<file path="src/rtl/serial_adder_seq.sv">
// Bit-serial WIDTH-bit adder sequencer: one full-adder slice, LSB first, one bit per clock.
// Optional subtract mode (sub port) is enabled by defining SERIAL_ADDER_SUB_EN.
module serial_adder_seq #(
    parameter int WIDTH = 8
) (
    input  logic             clk,
    input  logic             rst,
    input  logic             start,
    input  logic [WIDTH-1:0] a,
    input  logic [WIDTH-1:0] b,
`ifdef SERIAL_ADDER_SUB_EN
    input  logic             sub,
`endif
    output logic             ready,
    output logic             busy,
    output logic             done,
    output logic [WIDTH-1:0] sum,
    output logic             carry_out,
    output logic [1:0]       dbg_state
);

    // Handshake: a request is taken on a rising edge where start=1 and ready=1; done is a
    // one-cycle strobe marking sum/carry_out as freshly updated. No request is ever queued.

    localparam int CNT_W = $clog2(WIDTH) + 1;

    localparam logic [1:0] S_IDLE = 2'd0;
    localparam logic [1:0] S_RUN  = 2'd1;
    localparam logic [1:0] S_DONE = 2'd2;

    logic [1:0]       state;
    logic [CNT_W-1:0] cnt;
    logic             c;
    logic [WIDTH-1:0] sa;
    logic [WIDTH-1:0] sb;
    logic [WIDTH-1:0] acc;
    logic             sub_sel;
    logic             s_bit;
    logic             c_nxt;
    logic [WIDTH-1:0] acc_nxt;

`ifdef SERIAL_ADDER_SUB_EN
    assign sub_sel = sub;
`else
    assign sub_sel = 1'b0;
`endif

    // The shared full-adder slice
    assign s_bit   = sa[0] ^ sb[0] ^ c;
    assign c_nxt   = (sa[0] & sb[0]) | (sa[0] & c) | (sb[0] & c);
    assign acc_nxt = {s_bit, acc[WIDTH-1:1]};

    always_ff @(posedge clk or posedge rst) begin
        if (rst) begin
            state     <= S_IDLE;
            cnt       <= '0;
            c         <= 1'b0;
            sa        <= '0;
            sb        <= '0;
            acc       <= '0;
            sum       <= '0;
            carry_out <= 1'b0;
        end else begin
            case (state)
                S_IDLE: begin
                    if (start) begin
                        sa    <= a;
                        // Subtraction is a + ~b + 1: invert b and seed the carry.
                        sb    <= sub_sel ? ~b : b;
                        c     <= sub_sel;
                        cnt   <= '0;
                        state <= S_RUN;
                    end
                end
                S_RUN: begin
                    sa  <= sa >> 1;
                    sb  <= sb >> 1;
                    c   <= c_nxt;
                    acc <= acc_nxt;
                    cnt <= cnt + CNT_W'(1);
                    if (cnt == CNT_W'(WIDTH - 1)) begin
                        sum       <= acc_nxt;
                        carry_out <= c_nxt;
                        state     <= S_DONE;
                    end
                end
                S_DONE: begin
                    state <= S_IDLE;
                end
                default: begin
                    state <= S_IDLE;
                end
            endcase
        end
    end

    assign ready     = (state == S_IDLE);
    assign busy      = (state == S_RUN);
    assign done      = (state == S_DONE);
    assign dbg_state = state;

endmodule

</file>
<file path="config.mk">
export PLATFORM = ihp-sg13g2
export DESIGN_NAME = serial_adder_seq
export DESIGN_NICKNAME = d
export VERILOG_FILES = /design/src/rtl/serial_adder_seq.sv
export SDC_FILE = /design/constraint.sdc
export NUM_CORES = 1
export LEC_CHECK = 0
export BUFFER_PORTS_ARGS = -buffer_cell sg13g2_buf_2
export CORE_AREA = 18 18 99 102
export DETAILED_ROUTE_END_ITERATION = 7
export DIE_AREA = 0 0 117 120
export GPL_ROUTABILITY_DRIVEN = 1
export PLACE_DENSITY = 0.73
export SLEW_MARGIN = 40
export SYNTH_ARGS = -nofsm -noshare
export SYNTH_HDL_FRONTEND = slang
export SYNTH_SLANG_ARGS = --single-unit
</file>
<file path="constraint.sdc">
create_clock -name clk -period 1.31 [get_ports clk]
set_clock_uncertainty 0.1 [all_clocks]
set_input_delay 0.0655 -clock clk [delete_from_list [all_inputs] [get_ports clk]]
set_output_delay 0.0655 -clock clk [all_outputs]
set_load 0.01 [all_outputs]
</file>
==> results of run 1 <==
==> synthesized netlist by cell type, types with 2 or more instances <==
| cell | instances |
|---|---|
| buf_8 | 3 |
| o21ai_1 | 17 |
| buf_4 | 2 |
| a22oi_1 | 3 |
| buf_2 | 3 |
| nor3_1 | 2 |
| a21o_1 | 2 |
| nor2_1 | 4 |
| nand2_1 | 18 |
| mux2_1 | 16 |
| dfrbpq_1 | 39 |
| xnor2_1 | 3 |
| inv_1 | 6 |
| and2_1 | 15 |
| a21oi_1 | 15 |
| inv_4 | 2 |
==> worst max-delay path, delay by kind of cell <==
kind | cells | cell delay (ns)
buffers and inverters | 4 | 0.75
AO/OA/AOI/OAI | 1 | 0.04
AND/OR/NAND/NOR | 3 | 0.30
==> worst max-delay path by stage <==
| stage | slack, ns | startpoint | cells after the start | to |
|---|---|---|---|---|
| detailed placement | 0.17 | dbg_state[1]$_DFFE_PP0P_ | 6 | sum[7]$_DFFE_PP0P_ |
| global route | 0.06 | dbg_state[1]$_DFFE_PP0P_ | 4 | busy |
| CTS | 0.15 | dbg_state[1]$_DFFE_PP0P_ | 4 | busy |
| global placement | 0.20 | dbg_state[0]$_DFFE_PP0P_ | 6 | sa[2]$_DFFE_PP0P_ |
| floorplan | 0.26 | rst | 1 | acc[1]$_DFFE_PP0P_ |
| finish | 0.14 | start | 8 | sb[1]$_DFFE_PP0P_ |
==> kinds of logic after synthesis <==
family	share of synthesized area (%)
AND/OR/NAND/NOR	12.4
flip-flops	60.3
AO/OA/AOI/OAI	11.0
multiplexers	9.16
buffers and inverters	5.73
XOR/XNOR	1.37
==> layout make-up <==
| class | instances | area, um2 | area share [%] |
|---|---|---|---|
| clock buffers | 9 | 131 | 3.35 |
| flip-flops and latches | 39 | 1910 | 49.0 |
| repair buffers | 68 | 724 | 18.6 |
| clock inverters | 1 | 5.44 | 0.140 |
| inverters | 8 | 54.4 | 1.40 |
| multi-input cells | 102 | 1080 | 27.6 |
==> report_power, final <==
group | internal (uW) | total [uW] | switching (uW)
clock | 254 | 511 | 257
combinational | 623 | 1200 | 577
sequential | 2340 | 2540 | 208
==> sequential cells by signal, summed over array words and instances (netlist names) <==
| register | count |
|---|---|
| sa | 8 |
| sb | 8 |
| sum | 8 |
| acc | 7 |
| cnt | 4 |
| dbg_state | 2 |
| c | 1 |
| carry_out | 1 |
==> per-stage QoR <==
stage,cells,util [%],setup WS [ns],total power (uW)
after floorplan,157,-,0.258,3440
after global placement,200,54.5,0.201,3680
after detailed placement,200,54.5,0.172,3730
after CTS,227,60.9,0.150,4280
after global routing,227,60.9,0.0648,4500
final,227,60.9,0.142,4260
==> what timing repair did <==
action | in CTS | in global routing
hold buffers | 17 | 0
hold endpoints to repair | 18 | 0
endpoints found under the setup margin | 0 | 0
==> per-layer routing <==
metal	global-route usage [%]	vias to the layer above	wire length, um
Metal5	0	-	0
Metal4	0	0	103
Metal3	8.80	21	2390
Metal2	15.4	600	2830
Metal1	-	703	-
==> results.cfg, run 1 <==
[worst_setup_path]
crit_path_start_kind = input pin
r2r_slack_ns = 0.16
crit_path_max_incr_delay_ns = 0.36
r2r_end = sum[7]$_DFFE_PP0P_
cp.required_ns = 1.31
timing_worst_setup_path_type = in2reg
worstPathCellList = dlygate4sd3_1 -> buf_2 -> nor2_1 -> or2_1 -> buf_1 -> buf_8 -> nand2_1 -> o21ai_1
end_kind = register
r2r_start = dbg_state[1]$_DFFE_PP0P_
cp_data_arrival_time_ns = 1.17
reg2regPathDepth = 6
path_max_fanout = 8
critPathSlowestCell = dlygate4sd3_1

[synthesis]
ys_seq_area_share_pct = 60.3
synth_area_per_cell_um2 = 20.2
syn-num-nets = 176
synth-seq-cells = 39
synth_cell_types = 23
synth.area.top_cells = dfrbpq_1 (60%), mux2_1 (9.2%), o21ai_1 (4.9%), a21oi_1 (4.3%), and2_1 (4.3%)
synth.cell_area_um2 = 3170
yosysTopAreaCellShare_pct = 60.3
synth_flop_cell = dfrbpq_1
ys_warn_count = 1
yosys.area.top_type = dfrbpq_1
syn_inst = 157

[clock_tree]
cts_root_buf = buf_4
numCtsBuffers = 9
clock_sinks = 39
ctsLongestPathBuffers = 2
clkLatencyLatePin_ns = 0.22
clk_pin_slew_worst_paths_ns = 0.04
htree_num_levels = 3
cts_tree = done
postCtsResizedCells = 0
postCtsSetupRepairBufs = 0

[routing]
finalWirelength_um = 5330
ant_nets = 0
drc = 0
wl_per_cell_um = 23.5
dr.first_iter.drc_count = 63
dr.pass1.iters = 4
dr_total_vias = 1324
vias_per_cell = 5.83

[finish]
syn2layout_area_growth_pct = 23.1
drive_gt1_share_pct = 21.1
design_area_um2 = 3900
fillCellCount = 327
diodes = 0
final_common_cell = dfrbpq_1
layout_common_cells = dfrbpq_1 (39), buf_2 (33), nand2_1 (18)
layout.nets = 247

[placed_design]
placed_area_um2 = 3490
gp_congestion = 0.492
portBuffers = 32
hpwl_um = 3940

[timing]
tns_ns = 0
grt_setup_unrepaired = false
max_slew_margin_pct = 90.8
worst_slew_pin_slew_ns = 0.230
drv_fanout = 0
setup_viol = 0
drv_slew = 0
finalHoldViolCount = 0
finalCritPeriodShare_pct = 89.2
whs_ns = 0.171
max_freq_mhz = 856
fin_crit_ns = 1.17

[floorplan]
taps = 0
core_area_um2 = 6400
dieArea_um2 = 14000
rows = 21
die_w_um = 117
io_pins = 33
die_h_um = 120
start_util_pct = 49.5

[global_route]
gr-total-overflow = 0
grt_pass1_wl_um = 8880
grt_pass1_vias = 1423
grt_max_degree = 9
grt_antenna_before_repair = 0
track_usage_pct = 5.80

[outcome]
status = completed

[power_and_ir_drop]
ir_drop_mv = 13.2
p_leak_uw = 0.183
cellPowerDensity_nw_per_um2 = 1090

[flow_run]
max_cap_viol_count = 0

[min_path]
worstHoldPathType = in2async
(Power assumes the default switching activity.)
==> run 2: changes to the inputs <==
--- a/config.mk
+++ b/config.mk
@@ -6,11 +6,12 @@
 export NUM_CORES = 1
 export LEC_CHECK = 0
 export BUFFER_PORTS_ARGS = -buffer_cell sg13g2_buf_2
-export CORE_AREA = 18 18 99 102
+export CORE_AREA = 18 18 93 96
 export DETAILED_ROUTE_END_ITERATION = 7
-export DIE_AREA = 0 0 117 120
+export DIE_AREA = 0 0 111 114
 export GPL_ROUTABILITY_DRIVEN = 1
-export PLACE_DENSITY = 0.73
+export PLACE_DENSITY = 0.84
+export SKIP_LAST_GASP = 1
 export SLEW_MARGIN = 40
 export SYNTH_ARGS = -nofsm -noshare
 export SYNTH_HDL_FRONTEND = slang
==> constraint.sdc (replaced) <==
create_clock -name clk -period 1.5 [get_ports clk]
set_clock_uncertainty 0.1 [all_clocks]
set_input_delay 0.075 -clock clk [delete_from_list [all_inputs] [get_ports clk]]
set_output_delay 0.075 -clock clk [all_outputs]
set_load 0.01 [all_outputs]
==> run 2 against run 1 <==
  * Critical endpoint is now sa[3]$_DFFE_PP0P_
  * Routed wire length increased by 0.15%
  * Sequential share of layout area increased by 0.25 points
  * Critical path type is now reg2reg
  * Critical path depth decreased by 1
==> results.cfg, run 2 (synthesized netlist as in run 1, its figures left out) <==
[outcome]
status = completed

[clock_tree]
clkLatencyLatePin_ns = 0.22
clock_sinks = 39
clk_pin_slew_worst_paths_ns = 0.04
cts_root_buf = buf_4
htree_num_levels = 3
numCtsBuffers = 9
cts_tree = done
postCtsSetupRepairBufs = 0
ctsLongestPathBuffers = 2

[min_path]
worstHoldPathType = in2async

[global_route]
grt_pass1_vias = 1380
grt_pass1_wl_um = 8640
track_usage_pct = 6.41
grt_max_degree = 9
gr-total-overflow = 0
grt_antenna_before_repair = 0

[floorplan]
start_util_pct = 56.3
die_h_um = 114
core_area_um2 = 5620
rows = 20
dieArea_um2 = 12700
io_pins = 33
die_w_um = 111
taps = 0

[routing]
dr.pass1.iters = 4
dr_total_vias = 1311
drc = 0
dr.first_iter.drc_count = 84
wl_metal4_um = 141
finalWirelength_um = 5330
wl_metal2_um = 2910
highest_layer = Metal4
wl_per_cell_um = 23.6
vias_per_cell = 5.80
ant_nets = 0
route.metal3.wl_um = 2280

[finish]
final_util_pct = 69.0
diodes = 0
final_cells = 226
top_regs = sa x8, sb x8, sum x8
drive_gt1_share_pct = 21.7
layout_common_cells = dfrbpq_1 (39), buf_2 (35), nand2_1 (18)
syn2layout_area_growth_pct = 22.5
layout.nets = 246
final_common_cell = dfrbpq_1

[power_and_ir_drop]
p_int_uw = 2790
ir_drop_mv = 4.50
power_frac_comb_pct = 27.7
swShare_pct = 24.3
switchingPower_uw = 898
p_clk_share_pct = 11.9
p_leak_uw = 0.136
cellPowerDensity_nw_per_um2 = 950
power_frac_seq_pct = 60.4

[placed_design]
gp_congestion = 0.488
hpwl_um = 3960
portBuffers = 32
dp_cells = 199

[timing]
tns_ns = 0
max_freq_mhz = 771
worst_slew_pin_slew_ns = 0.221
grt_setup_unrepaired = false
drv_fanout = 0
max_slew_margin_pct = 91.2
setup_viol = 0
finalHoldViolCount = 0
finalCritPeriodShare_pct = 86.5
fin_crit_ns = 1.30
drv_slew = 0

[worst_setup_path]
cp.required_ns = 1.49
timing_worst_setup_path_type = reg2reg
end_kind = register
cp_data_arrival_time_ns = 1.28
crit_path_start_kind = register
path_max_fanout = 8
r2r_slack_ns = 0.20

[flow_run]
max_cap_viol_count = 0
## run 2: cell count changes in the layout (fill, tap and decap cells not counted), sizes merged
cell / previous run / this run
buf: 60 / 59
## run 2: layout make-up
class | instances | area [um2]
clock buffer | 9 | 131
sequential | 39 | 1910
clock inverter | 1 | 5.44
inverter | 8 | 54.4
fill | 265 | 1740
timing repair buffer | 67 | 704
multi-input combinational | 102 | 1080
## run 2: critical path, stage by stage, from the launching register on
cell	delay (ns)
dfrbpq_1	0.23
nand2b_2	0.20
inv_4	0.09
buf_2	0.12
buf_1	0.16
and2_1	0.13
a21oi_1	0.04
o21ai_1	0.09
## run 2: worst paths after layout
check	from	to	depth (start not counted)
worst max-delay path	dbg_state[1]$_DFFE_PP0P_	sa[3]$_DFFE_PP0P_	7
worst min-delay path	rst	acc[6]$_DFFE_PP0P_	2
worst max register to register	dbg_state[1]$_DFFE_PP0P_	sa[3]$_DFFE_PP0P_	7
worst min register to register	sb[3]$_DFFE_PP0P_	sb[3]$_DFFE_PP0P_	2
max in group asynchronous	rst	sum[0]$_DFFE_PP0P_	4
min in group clk	sb[3]$_DFFE_PP0P_	sb[3]$_DFFE_PP0P_	2
## run 2: what timing repair did
item	4_1_cts	5_1_grt
hold buffers	16	1
gates resized for setup	0	0
hold endpoints to repair	17	1
## run 2: through the flow
| step | cell area [um2] | hold slack [ns] | setup slack, ns | total power (uW) |
|---|---|---|---|---|
| floorplan | 3170 | 0.0829 | 0.438 | 3010 |
| detailed placement | 3470 | 0.161 | 0.215 | 3240 |
| finish | 3880 | 0.0977 | 0.203 | 3690 |
| global placement | 3470 | 0.157 | 0.280 | 3190 |
| global route | 3880 | 0.107 | 0.0994 | 3900 |
| CTS | 3860 | 0.000908 | 0.206 | 3710 |
## run 2: power by group through the flow
stage               registers (uW)  clock network (uW)  logic (uW)
floorplan                     2210                   0         797
global placement              2230                   0         961
detailed placement            2250                   0         996
CTS                           2230                 451        1030
global route                  2270                 487        1140
finish                        2230                 440        1020
## run 2: per-layer routing
layer | global-route usage [%] | up-vias
Metal2 | 17.4 | 582
Metal4 | 0 | 0
Metal3 | 9.44 | 29
Metal1 | - | 700
Metal5 | 0 | -
==> run 3: changes to the inputs <==
--- a/config.mk
+++ b/config.mk
@@ -10,6 +10,7 @@
 export DETAILED_ROUTE_END_ITERATION = 7
 export DIE_AREA = 0 0 111 114
 export GPL_ROUTABILITY_DRIVEN = 1
+export GPL_TIMING_DRIVEN = 0
 export PLACE_DENSITY = 0.84
 export SKIP_LAST_GASP = 1
 export SLEW_MARGIN = 40
==> constraint.sdc (replaced) <==
create_clock -name clk -period 1.5 [get_ports clk]
set_clock_uncertainty 0.1 [all_clocks]
set_input_delay 0.075 -clock clk [delete_from_list [all_inputs] [get_ports clk]]
set_output_delay 0.075 -clock clk [all_outputs]
set_load 0.1 [all_outputs]
==> run 3 against run 2 <==
  * Sequential power barely moved
  * Non-clock buffer count is 4 higher
  * Global-route usage is 0.42 points higher
  * Maximum frequency is 3.5% lower
  * Critical path depth is the same
  * First-iteration DRC count is 9.5% lower
  * Routed wire length up 5.6%
  * Cell area up 2.5%
  * Sequential share of layout area decreased by 1.2 points
  * Clock power hardly changed
  * Register-to-register slack got worse by 0.05 ns
  * Die area did not move
  * Critical endpoint is now sa[5]$_DFFE_PP0P_
  * Largest cell class unchanged
==> results.cfg, run 3 (synthesized netlist as in run 1, its figures left out) <==
[timing]
drv_slew = 0
max_freq_mhz = 744
finalHoldViolCount = 0
worst_slew_pin_slew_ns = 0.231
grt_setup_unrepaired = false
max_slew_margin_pct = 90.8
whs_ns = 0.0976
tns_ns = 0
setup_viol = 0
fin_crit_ns = 1.34
drv_fanout = 0
finalCritPeriodShare_pct = 89.6

[finish]
layout.nets = 250
final_common_cell = dfrbpq_1
final_util_pct = 70.7
top_regs = sa x8, sb x8, sum x8
syn2layout_area_growth_pct = 25.6
final_cells = 230
layout_common_cells = dfrbpq_1 (39), buf_2 (36), nand2_1 (18)
diodes = 0
drive_gt1_share_pct = 24.3

[routing]
wl_metal2_um = 3190
wl_metal4_um = 121
drc = 0
wl_per_cell_um = 24.5
dr.first_iter.drc_count = 76
ant_nets = 0
route.metal3.wl_um = 2320
finalWirelength_um = 5630
dr_total_vias = 1336
vias_per_cell = 5.81
dr.pass1.iters = 4

[power_and_ir_drop]
power_uw = 4320
cellPowerDensity_nw_per_um2 = 1080
p_leak_uw = 0.135
ir_drop_mv = 5.71

[worst_setup_path]
critPathSlowestCell = dfrbpq_1
timing_worst_setup_path_type = reg2reg
cp_top_family = buffers and inverters
reg2regPathDepth = 7
crit_path_start_kind = register
crit_path_max_incr_delay_ns = 0.26
r2r_slack_ns = 0.16
end_kind = register
cp.buffers_inverters = 4
cp_data_arrival_time_ns = 1.34
path_max_fanout = 8
r2r_start = dbg_state[1]$_DFFE_PP0P_
cp.required_ns = 1.49
r2r_end = sa[5]$_DFFE_PP0P_
worstPathCellList = nand2b_2 -> buf_4 -> buf_2 -> buf_8 -> buf_1 -> a21oi_1 -> o21ai_1

[outcome]
status = completed

[clock_tree]
htree_num_levels = 3
cts_root_buf = buf_4
numCtsBuffers = 9
clock_sinks = 39
clkLatencyLatePin_ns = 0.22
clk_pin_slew_worst_paths_ns = 0.04
cts_tree = done
ctsLongestPathBuffers = 2

[floorplan]
rows = 20
dieArea_um2 = 12700
taps = 0
core_area_um2 = 5620
start_util_pct = 56.3
die_w_um = 111
die_h_um = 114
io_pins = 33

[global_route]
grt_max_degree = 9
gr-total-overflow = 0
grt_pass1_wl_um = 9250
grt_antenna_before_repair = 0
grt_pass1_vias = 1423
track_usage_pct = 6.83

[placed_design]
hpwl_um = 4260
gp_congestion = 0.486
dp_cells = 203
portBuffers = 32

[min_path]
worstHoldPathType = in2async

[flow_run]
max_cap_viol_count = 0
run 3: changes by cell type in the layout (fill, tap and decap cells not counted), sizes merged:
| cell | change |
|---|---|
| buf | +4 |
run 3: layout make-up:
cell class	instances	area [um2]
Inverter	8	54.4
Fill cell	246	1650
Multi-Input combinational cell	102	1080
Buffer	8	127
Timing Repair Buffer	63	671
Clock buffer	9	131
Clock inverter	1	5.44
Sequential cell	39	1910
run 3: timing repair:
action | in CTS | in global routing
gates resized for setup | 0 | 1
setup endpoints to repair | 0 | 3
hold endpoints to repair | 18 | 0
setup buffers | 0 | 0
hold buffers | 17 | 0
run 3: worst max-delay path by stage:
stage / cells after the start / from / slack (ns) / to
final: 7 / dbg_state[1]$_DFFE_PP0P_ / 0.16 / sa[5]$_DFFE_PP0P_
after global routing: 7 / dbg_state[1]$_DFFE_PP0P_ / 0.07 / sa[6]$_DFFE_PP0P_
after CTS: 7 / dbg_state[1]$_DFFE_PP0P_ / 0.08 / sa[5]$_DFFE_PP0P_
after detailed placement: 7 / dbg_state[1]$_DFFE_PP0P_ / 0.10 / sa[5]$_DFFE_PP0P_
after global placement: 2 / rst / 0.18 / sb[7]$_DFFE_PP0P_
after floorplan: 4 / dbg_state[0]$_DFFE_PP0P_ / 0.08 / sa[7]$_DFFE_PP0P_
run 3: power breakdown:
part           switching, uW  internal [uW]
sequential               191           2040
combinational           1000            640
clock                    220            222
total                   1410           2900
run 3: layer usage:
layer / GRT usage [%] / vias up / part of all wire [%]
Metal5: 0 / - / 0
Metal4: 0 / 0 / 2.1
Metal3: 9.78 / 25 / 41
Metal2: 18.9 / 601 / 57
Metal1: - / 710 / -
run 3: worst register-to-register path, delay by kind of cell, from the launching register on:
kind / cells / stage delay [ns]
buffers and inverters: 4 / 0.51
flip-flops: 1 / 0.26
AO/OA/AOI/OAI: 2 / 0.21
AND/OR/NAND/NOR: 1 / 0.15
run 3: through the flow:
step | instance area, um2 | setup slack, ns
3_3_place_gp | 3460 | 0.177
6_report | 3980 | 0.156
2_1_floorplan | 3170 | 0.0847
4_1_cts | 3980 | 0.0812
5_1_grt | 3980 | 0.0713
3_5_place_dp | 3560 | 0.101
